**src/rtl/multicycle_main_controller_pkg.sv**
```systemverilog
// Shared definitions for the multicycle RV32I control path: FSM states,
// opcodes and the mux/ALU-op encodings used by the datapath and ALU decoder.
package multicycle_main_controller_pkg;

  typedef enum logic [3:0] {
    FETCH    = 4'd0,
    DECODE   = 4'd1,
    MEMADR   = 4'd2,
    MEMREAD  = 4'd3,
    MEMWB    = 4'd4,
    MEMWRITE = 4'd5,
    EXECUTER = 4'd6,
    EXECUTEI = 4'd7,
    ALUWB    = 4'd8,
    BEQ      = 4'd9,
    JAL      = 4'd10,
    ILLEGAL  = 4'd11
  } state_t;

  localparam logic [6:0] OP_LW  = 7'b0000011;
  localparam logic [6:0] OP_SW  = 7'b0100011;
  localparam logic [6:0] OP_R   = 7'b0110011;
  localparam logic [6:0] OP_I   = 7'b0010011;
  localparam logic [6:0] OP_BEQ = 7'b1100011;
  localparam logic [6:0] OP_JAL = 7'b1101111;

  localparam logic [1:0] ALU_OP_ADD  = 2'b00;
  localparam logic [1:0] ALU_OP_SUB  = 2'b01;
  localparam logic [1:0] ALU_OP_FUNC = 2'b10;

  localparam logic [1:0] SRCA_PC    = 2'b00;
  localparam logic [1:0] SRCA_OLDPC = 2'b01;
  localparam logic [1:0] SRCA_REGA  = 2'b10;

  localparam logic [1:0] SRCB_REGB = 2'b00;
  localparam logic [1:0] SRCB_IMM  = 2'b01;
  localparam logic [1:0] SRCB_FOUR = 2'b10;

  localparam logic [1:0] RES_ALUOUT    = 2'b00;
  localparam logic [1:0] RES_MEMDATA   = 2'b01;
  localparam logic [1:0] RES_ALURESULT = 2'b10;

  localparam logic [1:0] IMM_I = 2'b00;
  localparam logic [1:0] IMM_S = 2'b01;
  localparam logic [1:0] IMM_B = 2'b10;
  localparam logic [1:0] IMM_J = 2'b11;

  function automatic logic [1:0] imm_src_decode(input logic [6:0] op);
    logic [1:0] imm;
    case (op)
      OP_LW, OP_I: imm = IMM_I;
      OP_SW:       imm = IMM_S;
      OP_BEQ:      imm = IMM_B;
      OP_JAL:      imm = IMM_J;
      default:     imm = IMM_I;
    endcase
    return imm;
  endfunction

endpackage

```
**src/rtl/multicycle_main_controller_if.sv**
```systemverilog
// Memory handshake between the main controller (master) and the unified
// instruction/data memory (slave).
interface multicycle_main_controller_if;
  logic mem_req;
  logic mem_we;
  logic AdrSrc;
  logic mem_ready;

  modport master (output mem_req, output mem_we, output AdrSrc, input mem_ready);
  modport slave  (input mem_req, input mem_we, input AdrSrc, output mem_ready);
endinterface

```
**src/rtl/multicycle_main_controller_instret_counter.sv**
```systemverilog
// Retired-instruction counter: increments on enable, wraps modulo 2^INSTRET_W.
module instret_counter #(
  parameter int INSTRET_W = 32
) (
  input  logic                 clk,
  input  logic                 rst_n,
  input  logic                 en,
  output logic [INSTRET_W-1:0] count
);

  logic [INSTRET_W-1:0] count_r;

  // Count register; natural overflow provides the wrap to zero.
  always_ff @(posedge clk or negedge rst_n) begin
    if (!rst_n) begin
      count_r <= '0;
    end else if (en) begin
      count_r <= count_r + {{(INSTRET_W-1){1'b0}}, 1'b1};
    end else begin
      count_r <= count_r;
    end
  end

  assign count = count_r;

endmodule

```
**src/rtl/multicycle_main_controller.sv**
```systemverilog
// Main control FSM for the multicycle RV32I core: sequences the shared ALU,
// register file and unified memory, and counts retired instructions.
module multicycle_main_controller
  import multicycle_main_controller_pkg::*;
#(
  parameter int INSTRET_W = 32
) (
  input  logic                          clk,
  input  logic                          rst_n,
  multicycle_main_controller_if.master  mem,
  input  logic [6:0]                    opcode,
  input  logic                          Zero,
  output logic                          IRWrite,
  output logic                          pc_write,
  output logic                          RegWrite,
  output logic [1:0]                    ALUSrcA,
  output logic [1:0]                    ALUSrcB,
  output logic [1:0]                    ResultSrc,
  output logic [1:0]                    ImmSrc,
  output logic [1:0]                    ALU_op,
  output logic                          illegal_instr,
  output logic [INSTRET_W-1:0]          instret
);

  state_t     state_r;
  state_t     state_next_s;
  logic       mem_req_s;
  logic       mem_we_s;
  logic       adr_src_s;
  logic       ir_write_s;
  logic       pc_write_s;
  logic       reg_write_s;
  logic [1:0] alu_src_a_s;
  logic [1:0] alu_src_b_s;
  logic [1:0] result_src_s;
  logic [1:0] alu_op_s;
  logic       retire_s;

  // State register.
  always_ff @(posedge clk or negedge rst_n) begin
    if (!rst_n) begin
      state_r <= FETCH;
    end else begin
      state_r <= state_next_s;
    end
  end

  // Next-state and Moore output decode (memory states qualified by mem_ready).
  always_comb begin
    state_next_s = state_r;
    mem_req_s    = 1'b0;
    mem_we_s     = 1'b0;
    adr_src_s    = 1'b0;
    ir_write_s   = 1'b0;
    pc_write_s   = 1'b0;
    reg_write_s  = 1'b0;
    alu_src_a_s  = SRCA_PC;
    alu_src_b_s  = SRCB_REGB;
    result_src_s = RES_ALUOUT;
    alu_op_s     = ALU_OP_ADD;
    retire_s     = 1'b0;
    case (state_r)
      FETCH: begin
        mem_req_s    = 1'b1;
        alu_src_b_s  = SRCB_FOUR;
        result_src_s = RES_ALURESULT;
        if (mem.mem_ready) begin
          ir_write_s   = 1'b1;
          pc_write_s   = 1'b1;
          state_next_s = DECODE;
        end else begin
          state_next_s = FETCH;
        end
      end
      DECODE: begin
        alu_src_a_s = SRCA_OLDPC;
        alu_src_b_s = SRCB_IMM;
        case (opcode)
          OP_LW, OP_SW: state_next_s = MEMADR;
          OP_R:         state_next_s = EXECUTER;
          OP_I:         state_next_s = EXECUTEI;
          OP_BEQ:       state_next_s = BEQ;
          OP_JAL:       state_next_s = JAL;
          default:      state_next_s = ILLEGAL;
        endcase
      end
      MEMADR: begin
        alu_src_a_s = SRCA_REGA;
        alu_src_b_s = SRCB_IMM;
        if (opcode == OP_LW) begin
          state_next_s = MEMREAD;
        end else begin
          state_next_s = MEMWRITE;
        end
      end
      MEMREAD: begin
        mem_req_s = 1'b1;
        adr_src_s = 1'b1;
        if (mem.mem_ready) begin
          state_next_s = MEMWB;
        end else begin
          state_next_s = MEMREAD;
        end
      end
      MEMWB: begin
        result_src_s = RES_MEMDATA;
        reg_write_s  = 1'b1;
        retire_s     = 1'b1;
        state_next_s = FETCH;
      end
      MEMWRITE: begin
        mem_req_s = 1'b1;
        mem_we_s  = 1'b1;
        adr_src_s = 1'b1;
        if (mem.mem_ready) begin
          retire_s     = 1'b1;
          state_next_s = FETCH;
        end else begin
          state_next_s = MEMWRITE;
        end
      end
      EXECUTER: begin
        alu_src_a_s  = SRCA_REGA;
        alu_src_b_s  = SRCB_REGB;
        alu_op_s     = ALU_OP_FUNC;
        state_next_s = ALUWB;
      end
      EXECUTEI: begin
        alu_src_a_s  = SRCA_REGA;
        alu_src_b_s  = SRCB_IMM;
        alu_op_s     = ALU_OP_FUNC;
        state_next_s = ALUWB;
      end
      ALUWB: begin
        result_src_s = RES_ALUOUT;
        reg_write_s  = 1'b1;
        retire_s     = 1'b1;
        state_next_s = FETCH;
      end
      BEQ: begin
        alu_src_a_s  = SRCA_REGA;
        alu_src_b_s  = SRCB_REGB;
        alu_op_s     = ALU_OP_SUB;
        result_src_s = RES_ALUOUT;
        pc_write_s   = Zero;
        retire_s     = 1'b1;
        state_next_s = FETCH;
      end
      JAL: begin
        // Target was precomputed in DECODE; ALU now forms the link value PC+4.
        alu_src_a_s  = SRCA_OLDPC;
        alu_src_b_s  = SRCB_FOUR;
        result_src_s = RES_ALUOUT;
        pc_write_s   = 1'b1;
        state_next_s = ALUWB;
      end
      ILLEGAL: begin
        state_next_s = ILLEGAL;
      end
      default: begin
        state_next_s = FETCH;
      end
    endcase
  end

  // Gating with rst_n keeps FETCH's request and selects quiet during reset.
  assign mem.mem_req   = rst_n & mem_req_s;
  assign mem.mem_we    = rst_n & mem_we_s;
  assign mem.AdrSrc    = rst_n & adr_src_s;
  assign IRWrite       = rst_n & ir_write_s;
  assign pc_write      = rst_n & pc_write_s;
  assign RegWrite      = rst_n & reg_write_s;
  assign ALUSrcA       = rst_n ? alu_src_a_s  : 2'b00;
  assign ALUSrcB       = rst_n ? alu_src_b_s  : 2'b00;
  assign ResultSrc     = rst_n ? result_src_s : 2'b00;
  assign ALU_op        = rst_n ? alu_op_s     : 2'b00;
  assign ImmSrc        = rst_n ? imm_src_decode(opcode) : 2'b00;
  assign illegal_instr = rst_n & (state_r == ILLEGAL);

  instret_counter #(
    .INSTRET_W (INSTRET_W)
  ) u_instret_counter (
    .clk   (clk),
    .rst_n (rst_n),
    .en    (retire_s),
    .count (instret)
  );

endmodule

```
**src/flat_wrapper.sv**
```systemverilog
// flat-port wrapper written by rule: the top's interface ports become plain ports
module multicycle_main_controller_flat import multicycle_main_controller_pkg::*;
#(
  parameter int INSTRET_W = 32
)
  (clk, rst_n, opcode, Zero, IRWrite, pc_write, RegWrite, ALUSrcA, ALUSrcB, ResultSrc, ImmSrc, ALU_op, illegal_instr, instret, mem_mem_req, mem_mem_we, mem_AdrSrc, mem_mem_ready);
  multicycle_main_controller_if mem_i ();
  input  logic clk;
  input  logic rst_n;
  input  logic [6:0] opcode;
  input  logic Zero;
  output logic IRWrite;
  output logic pc_write;
  output logic RegWrite;
  output logic [1:0] ALUSrcA;
  output logic [1:0] ALUSrcB;
  output logic [1:0] ResultSrc;
  output logic [1:0] ImmSrc;
  output logic [1:0] ALU_op;
  output logic illegal_instr;
  output logic [INSTRET_W-1:0] instret;
  output wire logic [$bits(mem_i.mem_req)-1:0] mem_mem_req;
  output wire logic [$bits(mem_i.mem_we)-1:0] mem_mem_we;
  output wire logic [$bits(mem_i.AdrSrc)-1:0] mem_AdrSrc;
  input wire logic [$bits(mem_i.mem_ready)-1:0] mem_mem_ready;
  assign mem_mem_req = mem_i.mem_req;
  assign mem_mem_we = mem_i.mem_we;
  assign mem_AdrSrc = mem_i.AdrSrc;
  assign mem_i.mem_ready = mem_mem_ready;
  multicycle_main_controller #(.INSTRET_W(INSTRET_W)) u_core (.clk(clk), .rst_n(rst_n), .mem(mem_i), .opcode(opcode), .Zero(Zero), .IRWrite(IRWrite), .pc_write(pc_write), .RegWrite(RegWrite), .ALUSrcA(ALUSrcA), .ALUSrcB(ALUSrcB), .ResultSrc(ResultSrc), .ImmSrc(ImmSrc), .ALU_op(ALU_op), .illegal_instr(illegal_instr), .instret(instret));
endmodule
```
**config.mk**
```make
export PLATFORM = ihp-sg13g2
export DESIGN_NAME = multicycle_main_controller_flat
export DESIGN_NICKNAME = d
export VERILOG_FILES = /design/src/rtl/multicycle_main_controller_pkg.sv /design/src/rtl/multicycle_main_controller_if.sv /design/src/rtl/multicycle_main_controller_instret_counter.sv /design/src/rtl/multicycle_main_controller.sv /design/src/flat_wrapper.sv
export SDC_FILE = /design/constraint.sdc
export NUM_CORES = 1
export LEC_CHECK = 0
export ABC_AREA = 1
export ABC_CLOCK_PERIOD_IN_PS = 2200
export BUFFER_PORTS_ARGS = -buffer_cell sg13g2_buf_2
export CAP_MARGIN = 0
export CORE_MARGIN = 35
export CORE_UTILIZATION = 50
export CTS_CLUSTER_SIZE = 4
export DETAILED_ROUTE_END_ITERATION = 16
export PLACE_DENSITY = 0.78
export SYNTH_ARGS = -nofsm -noshare
export SYNTH_HDL_FRONTEND = slang
export SYNTH_SLANG_ARGS = --single-unit
```
**constraint.sdc**
```tcl
create_clock -name clk -period 2.2 [get_ports clk]
set_input_delay 0.44 -clock clk [delete_from_list [all_inputs] [get_ports clk]]
set_output_delay 0.44 -clock clk [all_outputs]
set_load 0.01 [all_outputs]
```
* Yosys cells after proc, flatten, opt, wreduce, memory -nomap -nowiden
Index checks and enable logic that the tools add are counted.
Cells by class: reduce and logical (&&, ||, !) cells 12, bitwise logic cells 7, muxes and demuxes 24, equality and inequality tests 17, add/sub/neg operators 1
Operators by type and width (count):
- 32-bit by 1-bit adder with 32-bit output, second input constant | 1
- 4-bit one-hot mux with 7 select lines | 1
- 4-bit one-hot mux with 5 select lines | 1
- 4-bit by 3-bit == test with 1-bit output, second input constant | 4
- 4-bit == test, second input constant | 4
- 2-bit one-hot mux with 2 select lines | 4
- 7-bit by 6-bit == test with 1-bit output, second input constant | 2
- 7-bit == test, second input constant | 2
- 2-bit OR reduction | 6
- 3-bit OR reduction | 4
- 2-bit two-way mux | 5
- 3-bit two-way mux | 3
- 4-bit by 2-bit == test with 1-bit output, second input constant | 2
- 1-bit bitwise AND | 7
- 7-bit by 2-bit == test with 1-bit output, second input constant | 1
- 7-bit by 5-bit == test with 1-bit output, second input constant | 1
- 1-bit two-way mux | 7
- 2-bit one-hot mux with 3 select lines | 1
- 4-bit by 1-bit == test with 1-bit output, second input constant | 1
- 4-bit logical NOT | 1
- 4-bit OR reduction | 1
- 1-bit one-hot mux with 3 select lines | 1
- 1-bit one-hot mux with 2 select lines | 1
Storage, ports and cells: register bits 36, word-level logic and storage cells 63, bits of input ports 11, output and inout bits 49

* Longest topological paths before layout
Gate-level depths: netlist of run 1.
depth after elaboration 4, mapped depth 14, mapped depth without buffers 14

* Modules after synthesis
A second synthesis of run 1 with hierarchy kept.
Second synthesis, totals: cells, all modules 226, area total of the unflattened synthesis 3447.4 sq um
By module, submodules not included:
- instret_counter | cells an instance 130, instances 1, sequential area each 1567.6 sq um, area each 2523.8 sq um
- multicycle_main_controller | cells an instance 96, instances 1, sequential area each 196.0 sq um, area each 923.5 sq um

* Least setup slack after synthesis of run 1
OpenSTA, ideal clock, no wires.
kind input to register, from input port mem_mem_ready, to register u_core.u_instret_counter.count_r[25], in the netlist u_core.u_instret_counter.count[25], setup slack 0.531 ns, path buffers 0, data arrival time 1.551 ns, stages on the path 10, path through nand3_1 > nand2_2 > nand4_1 > nor3_2 > nand3_1 > nor2_2 > nand3_1 > nor3_2 > nand3_1 > nand2_1
Between the ends: cells in the longest elaborated chain, start to end 2
RTL lines:
- start: declaration | RTL line flat_wrapper.sv:25 | input wire logic [$bits(mem_i.mem_ready)-1:0] mem_mem_ready;
- 1-bit two-way mux | RTL line multicycle_main_controller.sv:115 | if (mem.mem_ready) begin
- 1-bit one-hot mux with 2 select lines | RTL line multicycle_main_controller.sv:62 | case (state_r)
- end signal: assignment | RTL line multicycle_main_controller_instret_counter.sv:18 | count_r <= count_r + {{(INSTRET_W-1){1'b0}}, 1'b1};
- end signal: assignment | RTL line multicycle_main_controller_instret_counter.sv:20 | count_r <= count_r;
- end: declaration | RTL line multicycle_main_controller_instret_counter.sv:11 | logic [INSTRET_W-1:0] count_r;
No other way between the ends. A chain may end at the register's enable or synchronous reset.

* Worst setup path in the final report of run 1
from register u_core.state_r[0], to register u_core.u_instret_counter.count_r[25], in the netlist u_core.u_instret_counter.count[25]
Between the ends: cells in the longest elaborated chain, start to end 3, elaborated cells between the ends (all ways) 6
RTL lines:
- start: declaration | RTL line multicycle_main_controller.sv:25 | state_t state_r;
- start signal: assignment | RTL line multicycle_main_controller.sv:44 | state_r <= state_next_s;
- 4-bit by 3-bit == test with 1-bit output or 4-bit == test (tied branches) | RTL line multicycle_main_controller.sv:62
- 3-bit OR reduction (no line)
- 1-bit one-hot mux with 2 select lines (*) | RTL line multicycle_main_controller.sv:62
Every way passes the cells marked *; elsewhere a longest branch is shown, timed or not.

==> summary.txt, run 1 <==
Floorplanning
  – Starting Density: a little over half
  – Site row count: 20
  – Die area: around 23000 µm²
  – Die width: 152 µm
  – CORE AREA: around 6200 µm²
  – Die height: about 150 µm
  – Ports: 60
  – Tap cells: 0

CTS
  – Clock-pin slew on the worst setup and hold paths: around 0.040 ns
  – Hold_buf cts: 0
  – Postcts setup bufs: 0
  – CTS H-tree lvls: 3
  – Clock Sinks: 36
  – CTS root buf: buf_4
  – Clk Latency, worst-skew pair: about 0.22 ns
  – CTS max path bufs: 2
  – CTS tree: done
  – TritonCTS Buffers: 9
  – Post-CTS sizing: 0

Timing
  – Crit share post-route: approximately 86%
  – Count of final setup violators: 0
  – Measured slew at the worst slew-check pin: around 0.31 ns
  – TNS Setup: 0 ns
  – Fin crit period: approximately 1.9 ns
  – Worst Skew: around 0.0043 ns
  – Max-fanout violation count: 0
  – Hold Vio Cnt, Final: 0
  – Max Transition Viols Final: 0
  – FMAX: about 530 MHz
  – RSZ-0062 raised after global routing: no
  – Relative slew slack: 87.8%

Logic synthesis
  – Syn nets: about 220
  – Synth top area share: between 50% and 60%
  – Syn. warnings: 1
  – Synth Cell Area: between 3000 and 4000 µm²
  – Cells after synthesis: 208
  – Seq/Total Area, Yosys: 52.9%
  – Largest cells by area after synthesis: dfrbpq_1 53%, nand2_1 6.1%, a21oi_1 5.4%, xnor2_1 5.2%, inv_1 4.7%
  – Largest area contributor in the netlist: dfrbpq_1
  – Syn_area_per_cell: 16.0 µm²
  – Synth cell types: 22
  – FF+latch count, synth: 36

Hold path
  – Hold crit path type: flip-flop to flip-flop
  – Hold path depth: 1
  – Worst hold path endpoint: u_core.u_instret_counter.count[28]
  – Hold Startpoint: u_core.u_instret_counter.count[28]

Drt
  – DRT iter0 DRCs: 58
  – Vias: roughly 1.5k
  – Drt pass-1 iters: 4
  – Routed Wire Length: ~7000 µm
  – Drt drc: 0
  – WL/cell: approximately 25 µm
  – Detail Route Antenna Nets: 0
  – Vias per cell: 5.40

GRT
  – Vias in the first global route: roughly 1.5k
  – Total gr overflow: 0
  – Largest net degree at the start of global routing: 9
  – Initial antenna violation count: 0
  – Global-route wire length before repair: approximately 10000 µm
  – Tot GR Track Use: 4.11%

Place
  – Area after DPL: 3910 µm²
  – Cell total after placement: ~270
  – GP Congestion: between 0.5 and 0.6
  – PortBufs: 59
  – DP HPWL: ~6000 µm

Critical path
  – Critical Path Fanout Max: 6
  – R2R setup slack: roughly 0.32 ns
  – CP max-delay cell: dfrbpq_1
  – Crit-path cells: inv_2, nor2_2, nand3_1, nand2_2, nand4_1, nor3_2, nand3_1, nor2_2, nand3_1, nor3_2, nand3_1, nand2_1
  – Worst setup path category: flip-flop to flip-flop
  – CP Capture Type: flip-flop
  – Crit path DAT: ~2 ns
  – R2r worst-path depth: 12
  – Worst path required time: 2.30 ns
  – Worst Setup Start Kind: flip-flop
  – CP dominant cell by count: nand3_1
  – Startpoint of the worst register-to-register path: u_core.state_r[0]
  – CP max stage delay: roughly 0.25 ns
  – Worst reg2reg path endpoint: u_core.u_instret_counter.count[25]

Power and ir drop
  – Power, Total: roughly 1.7 mW
  – Leak: roughly 150 nW
  – Pwr dens: 424 nW/µm²
  – VDD IR-drop max: 4.88 mV

Layout
  – Most frequent cells in the layout: 59 x buf_2, 36 x dfrbpq_1, 33 x inv_1
  – Fraction of layout cells with a size suffix above 1: 28.7%
  – Final nets: ~300
  – Post-route cell area: roughly 4100 µm²
  – Fin cells: 286
  – Antenna Cells: 0
  – P&R area growth vs syn: 21.9%
  – Most common cell after layout, fill and taps aside: buf_2

Status
  – Status: finished, final reports clean

Job
  – # Max-Cap Violations: 0
Yosys cell counts:
master,n
dfrbpq_1,36
inv_1,29
nand2_1,28
a21oi_1,20
xnor2_1,12
nand4_1,11
nor2_1,11
nand3_1,10
nor3_1,10
xor2_1,8
nor2b_1,6
nand2_2,4
nand2b_1,4
nor3_2,4
nor2_2,3
nor4_1,3
inv_2,2
nand3b_1,2
o21ai_1,2
a21o_1,1
a22oi_1,1
inv_4,1
report_power, final:
group	switching, mW	total [mW]	internal (mW)
sequential	0.0585	1.05	0.994
combinational	0.222	0.376	0.154
clock	0.141	0.296	0.155
critical path: cells and delay by family, from the launching register on:
family / cells / cell delay, ns
flops: 1 / 0.25
buf+inv: 1 / 0.07
simple gates: 11 / 1.46
cell families (layout without fill, tap and decap cells):
kind of cell	count (synthesis)	after routing	share of synthesized area, %
xor gates and xnor gates	20	20	8.71
DFF	36	36	52.9
AOI/OAI and AO/OA	24	24	6.69
and+or+nand+nor	96	96	26.2
buffers and inverters	32	110	5.50
metrics by stage:
step | setup slack [ns] | hold WS, ns | util, %
2_1_floorplan | 0.531 | 0.285 | -
3_3_place_gp | 0.314 | 0.270 | 63.4
3_5_place_dp | 0.229 | 0.278 | 63.4
4_1_cts | 0.341 | 0.288 | 65.9
5_1_grt | 0.140 | 0.307 | 65.9
6_report | 0.318 | 0.283 | 65.9
flip-flops by register name, indices dropped and copies added, names as in the netlist:
name,cells
u_core.u_instret_counter.count,32
u_core.state_r,4
layer usage:
metal / vias up / track usage [%] / routed length (µm)
Metal1: 868 / - / -
Metal2: 658 / 10.6 / 4020
Metal3: 18 / 6.25 / 2960
Metal4: 0 / 0 / 60
Metal5: - / 0 / 0
cell type report:
type | instances | area [µm²]
multi-input cells | 140 | 1390
clock buffers | 9 | 131
inverters | 32 | 183
clock inverters | 4 | 21.8
flip-flops and latches | 36 | 1760
fillers | 325 | 2100
repair buffers | 65 | 579
worst max-delay path by stage:
stage | start | to | slack, ns | cells past startpoint
6_report | u_core.state_r[0] | u_core.u_instret_counter.count[25] | 0.32 | 12
5_1_grt | u_core.state_r[0] | u_core.u_instret_counter.count[25] | 0.14 | 12
4_1_cts | u_core.state_r[0] | u_core.u_instret_counter.count[25] | 0.34 | 12
3_5_place_dp | mem_mem_ready | u_core.u_instret_counter.count[25] | 0.23 | 11
3_3_place_gp | mem_mem_ready | u_core.u_instret_counter.count[25] | 0.31 | 11
2_1_floorplan | mem_mem_ready | u_core.u_instret_counter.count[25] | 0.53 | 10
Note: power is estimated with default switching activity, not from simulation.
==> run 2, diff against run 1 <==
--- a/config.mk
+++ b/config.mk
@@ -10,10 +10,11 @@
 export BUFFER_PORTS_ARGS = -buffer_cell sg13g2_buf_2
 export CAP_MARGIN = 0
 export CORE_MARGIN = 35
-export CORE_UTILIZATION = 50
+export CORE_UTILIZATION = 52
 export CTS_CLUSTER_SIZE = 4
 export DETAILED_ROUTE_END_ITERATION = 16
-export PLACE_DENSITY = 0.78
+export GPL_ROUTABILITY_DRIVEN = 0
+export PLACE_DENSITY = 0.81
 export SYNTH_ARGS = -nofsm -noshare
 export SYNTH_HDL_FRONTEND = slang
 export SYNTH_SLANG_ARGS = --single-unit
==> run 2 against run 1 <==
Net effect:
- via count increased by 0.52%
- combinational power about the same
- largest cell class unchanged
- routed wire length is 0.98% lower
- worst setup slack gained 0.032 ns
- first-iteration DRC count grew 24%
- highest routed layer unchanged
==> summary.txt, run 2 (synthesis gave the netlist of run 1 again) <==
Status
  – Status: finished, final reports clean

Power and ir drop
  – Clock group share of total power: 17.0%
  – Pwr dens: approximately 420 nW/µm²
  – Net Sw Frac: 24.1%
  – Internal power: 1.30 mW
  – VDD IR-drop max: between 9 and 10 mV
  – Seq pwr share: 61.2%
  – Power, Total: ~1.7 mW
  – Leak: ~140 nW
  – Logic pwr share: 21.8%
  – Sw Pwr: 415 µW

CTS
  – CTS max path bufs: 2
  – CTS root buf: buf_4
  – Postcts setup bufs: 0
  – Clock Sinks: 36
  – Clock-pin slew on the worst setup and hold paths: 0.04 ns
  – Hold_buf cts: 0
  – CTS tree: done
  – Post-CTS sizing: 0
  – Clk Latency, worst-skew pair: roughly 0.22 ns
  – CTS H-tree lvls: 3
  – TritonCTS Buffers: 9

Timing
  – Relative slew slack: between 80% and 90%
  – RSZ-0062 raised after global routing: no
  – Setup WS post-layout: ~0.35 ns
  – TNS Setup: 0 ns
  – Max-fanout violation count: 0
  – Crit share post-route: about 84%
  – Max Transition Viols Final: 0
  – FMAX: roughly 540 MHz
  – Fin crit period: ~1.9 ns
  – Count of final setup violators: 0
  – Measured slew at the worst slew-check pin: about 0.31 ns
  – Worst Skew: ~0.0075 ns
  – Hold Vio Cnt, Final: 0

GRT
  – Metal2 Usage GRT: around 11%
  – Largest net degree at the start of global routing: 9
  – Global-route wire length before repair: around 10000 µm
  – Tot GR Track Use: under 10%
  – Total gr overflow: 0
  – Metal3 Resource Use GR: between 6 and 7%
  – Initial antenna violation count: 0
  – Top Usage Layer GRT: Metal2
  – Grt Metal4 use: 0%
  – Vias in the first global route: around 1.5k

Place
  – PortBufs: 59
  – Dpl ws: about 0.25 ns
  – DP HPWL: ~6000 µm

Drt
  – Routed Wire Length: 6970 µm
  – DRT iter0 DRCs: slightly above 70
  – WL/cell: 24.5 µm
  – Vias per cell: between 5 and 6
  – Vias: ~1.6k
  – Detail Route Antenna Nets: 0
  – Drt drc: 0
  – Drt pass-1 iters: 4

Layout
  – Antenna Cells: 0
  – Fraction of layout cells with a size suffix above 1: between 20% and 30%
  – Max FFs per register: 32
  – Most frequent cells in the layout: 59 x buf_2, 36 x dfrbpq_1, 33 x inv_1
  – Final nets: a little under 300
  – Most common cell after layout, fill and taps aside: buf_2
  – P&R area growth vs syn: 21.7%

Critical path
  – Worst setup path category: flip-flop to flip-flop
  – Startpoint of the worst register-to-register path: u_core.state_r[0]
  – Worst Setup Start Kind: flip-flop
  – CP Capture Type: flip-flop
  – Largest delay contributor family on the critical path: simple AND/OR/NAND/NOR gates
  – Crit path DAT: 1.95 ns
  – Crit-path cells: inv_2, nor2_2, nand3_1, nand2_2, nand4_1, nor3_2, nand3_1, nor2_2, nand3_1, nor3_2, nand3_1, nand2_1
  – Worst Setup SP: u_core.state_r[0]
  – CP max stage delay: 0.24 ns
  – CP max-delay cell: dfrbpq_1
  – Worst path required time: about 2.3 ns
  – Critical Path Fanout Max: 6
  – Buf/Inv on CP: 1
  – CP dominant cell by count: nand3_1

Hold path
  – Hold crit path type: flip-flop to flip-flop
  – Hold Startpoint: u_core.u_instret_counter.count[30]

Floorplanning
  – Tap cells: 0
  – Die width: 150 µm
  – CORE AREA: roughly 6000 µm²
  – Site row count: 20
  – Starting Density: a little under three fifths
  – Die area: 22500 µm²
  – Die height: 150 µm
  – Ports: 60

Job
  – # Max-Cap Violations: 0
run 2: cell count changes in the layout (fill, tap and decap cells not counted), sizes merged:
cell  before  now
buf       74   73
run 2: stage by stage:
stage                     std cells  cell area (µm²)  hold slack [ns]  utilization [%]
final                           285             4060            0.286             67.4
after CTS                       285             4060            0.290             67.4
after detailed placement        272             3910            0.283             64.8
after global placement          272             3910            0.269             64.8
after floorplan                 208             3330            0.285                -
after global routing            285             4060            0.304             67.4
run 2: cell type report:
class                      count  area (µm²)
fill                         312        1970
sequential                    36        1760
multi-input combinational    140        1390
timing repair buffer          64         572
inverter                      32         183
clock buffer                   9         131
clock inverter                 4        21.8
run 2: worst register-to-register path: stages (launching register included):
cell and delay [ns]:
dfrbpq_1 0.24, inv_2 0.06, nor2_2 0.09, nand3_1 0.13, nand2_2 0.09, nand4_1 0.19
nor3_2 0.19, nand3_1 0.20, nor2_2 0.12, nand3_1 0.15, nor3_2 0.13, nand3_1 0.09
nand2_1 0.04
run 2: power by group through the flow:
stage | sequential, mW | clock, mW | combinational (mW)
3_5_place_dp | 1.06 | 0 | 0.382
4_1_cts | 1.05 | 0.299 | 0.383
5_1_grt | 1.06 | 0.319 | 0.422
3_3_place_gp | 1.06 | 0 | 0.375
2_1_floorplan | 1.06 | 0 | 0.221
6_report | 1.05 | 0.292 | 0.374
run 2: per-layer routing:
layer   share of wire, %  up-vias  wire length, µm
Metal4               1.6        0              113
Metal5                 0        -                0
Metal3                42       17             2920
Metal2                56      671             3940
Metal1                 -      864                -
run 2: worst paths after layout:
check                                                     end  slack (ns)  cells past startpoint
max                        u_core.u_instret_counter.count[25]        0.35                     12
max reg2reg                u_core.u_instret_counter.count[25]        0.35                     12
min                        u_core.u_instret_counter.count[30]        0.29                      1
min in group asynchronous   u_core.u_instret_counter.count[7]        0.66                      2
max in group asynchronous  u_core.u_instret_counter.count[13]        1.01                      4
min reg2reg                u_core.u_instret_counter.count[30]        0.29                      1
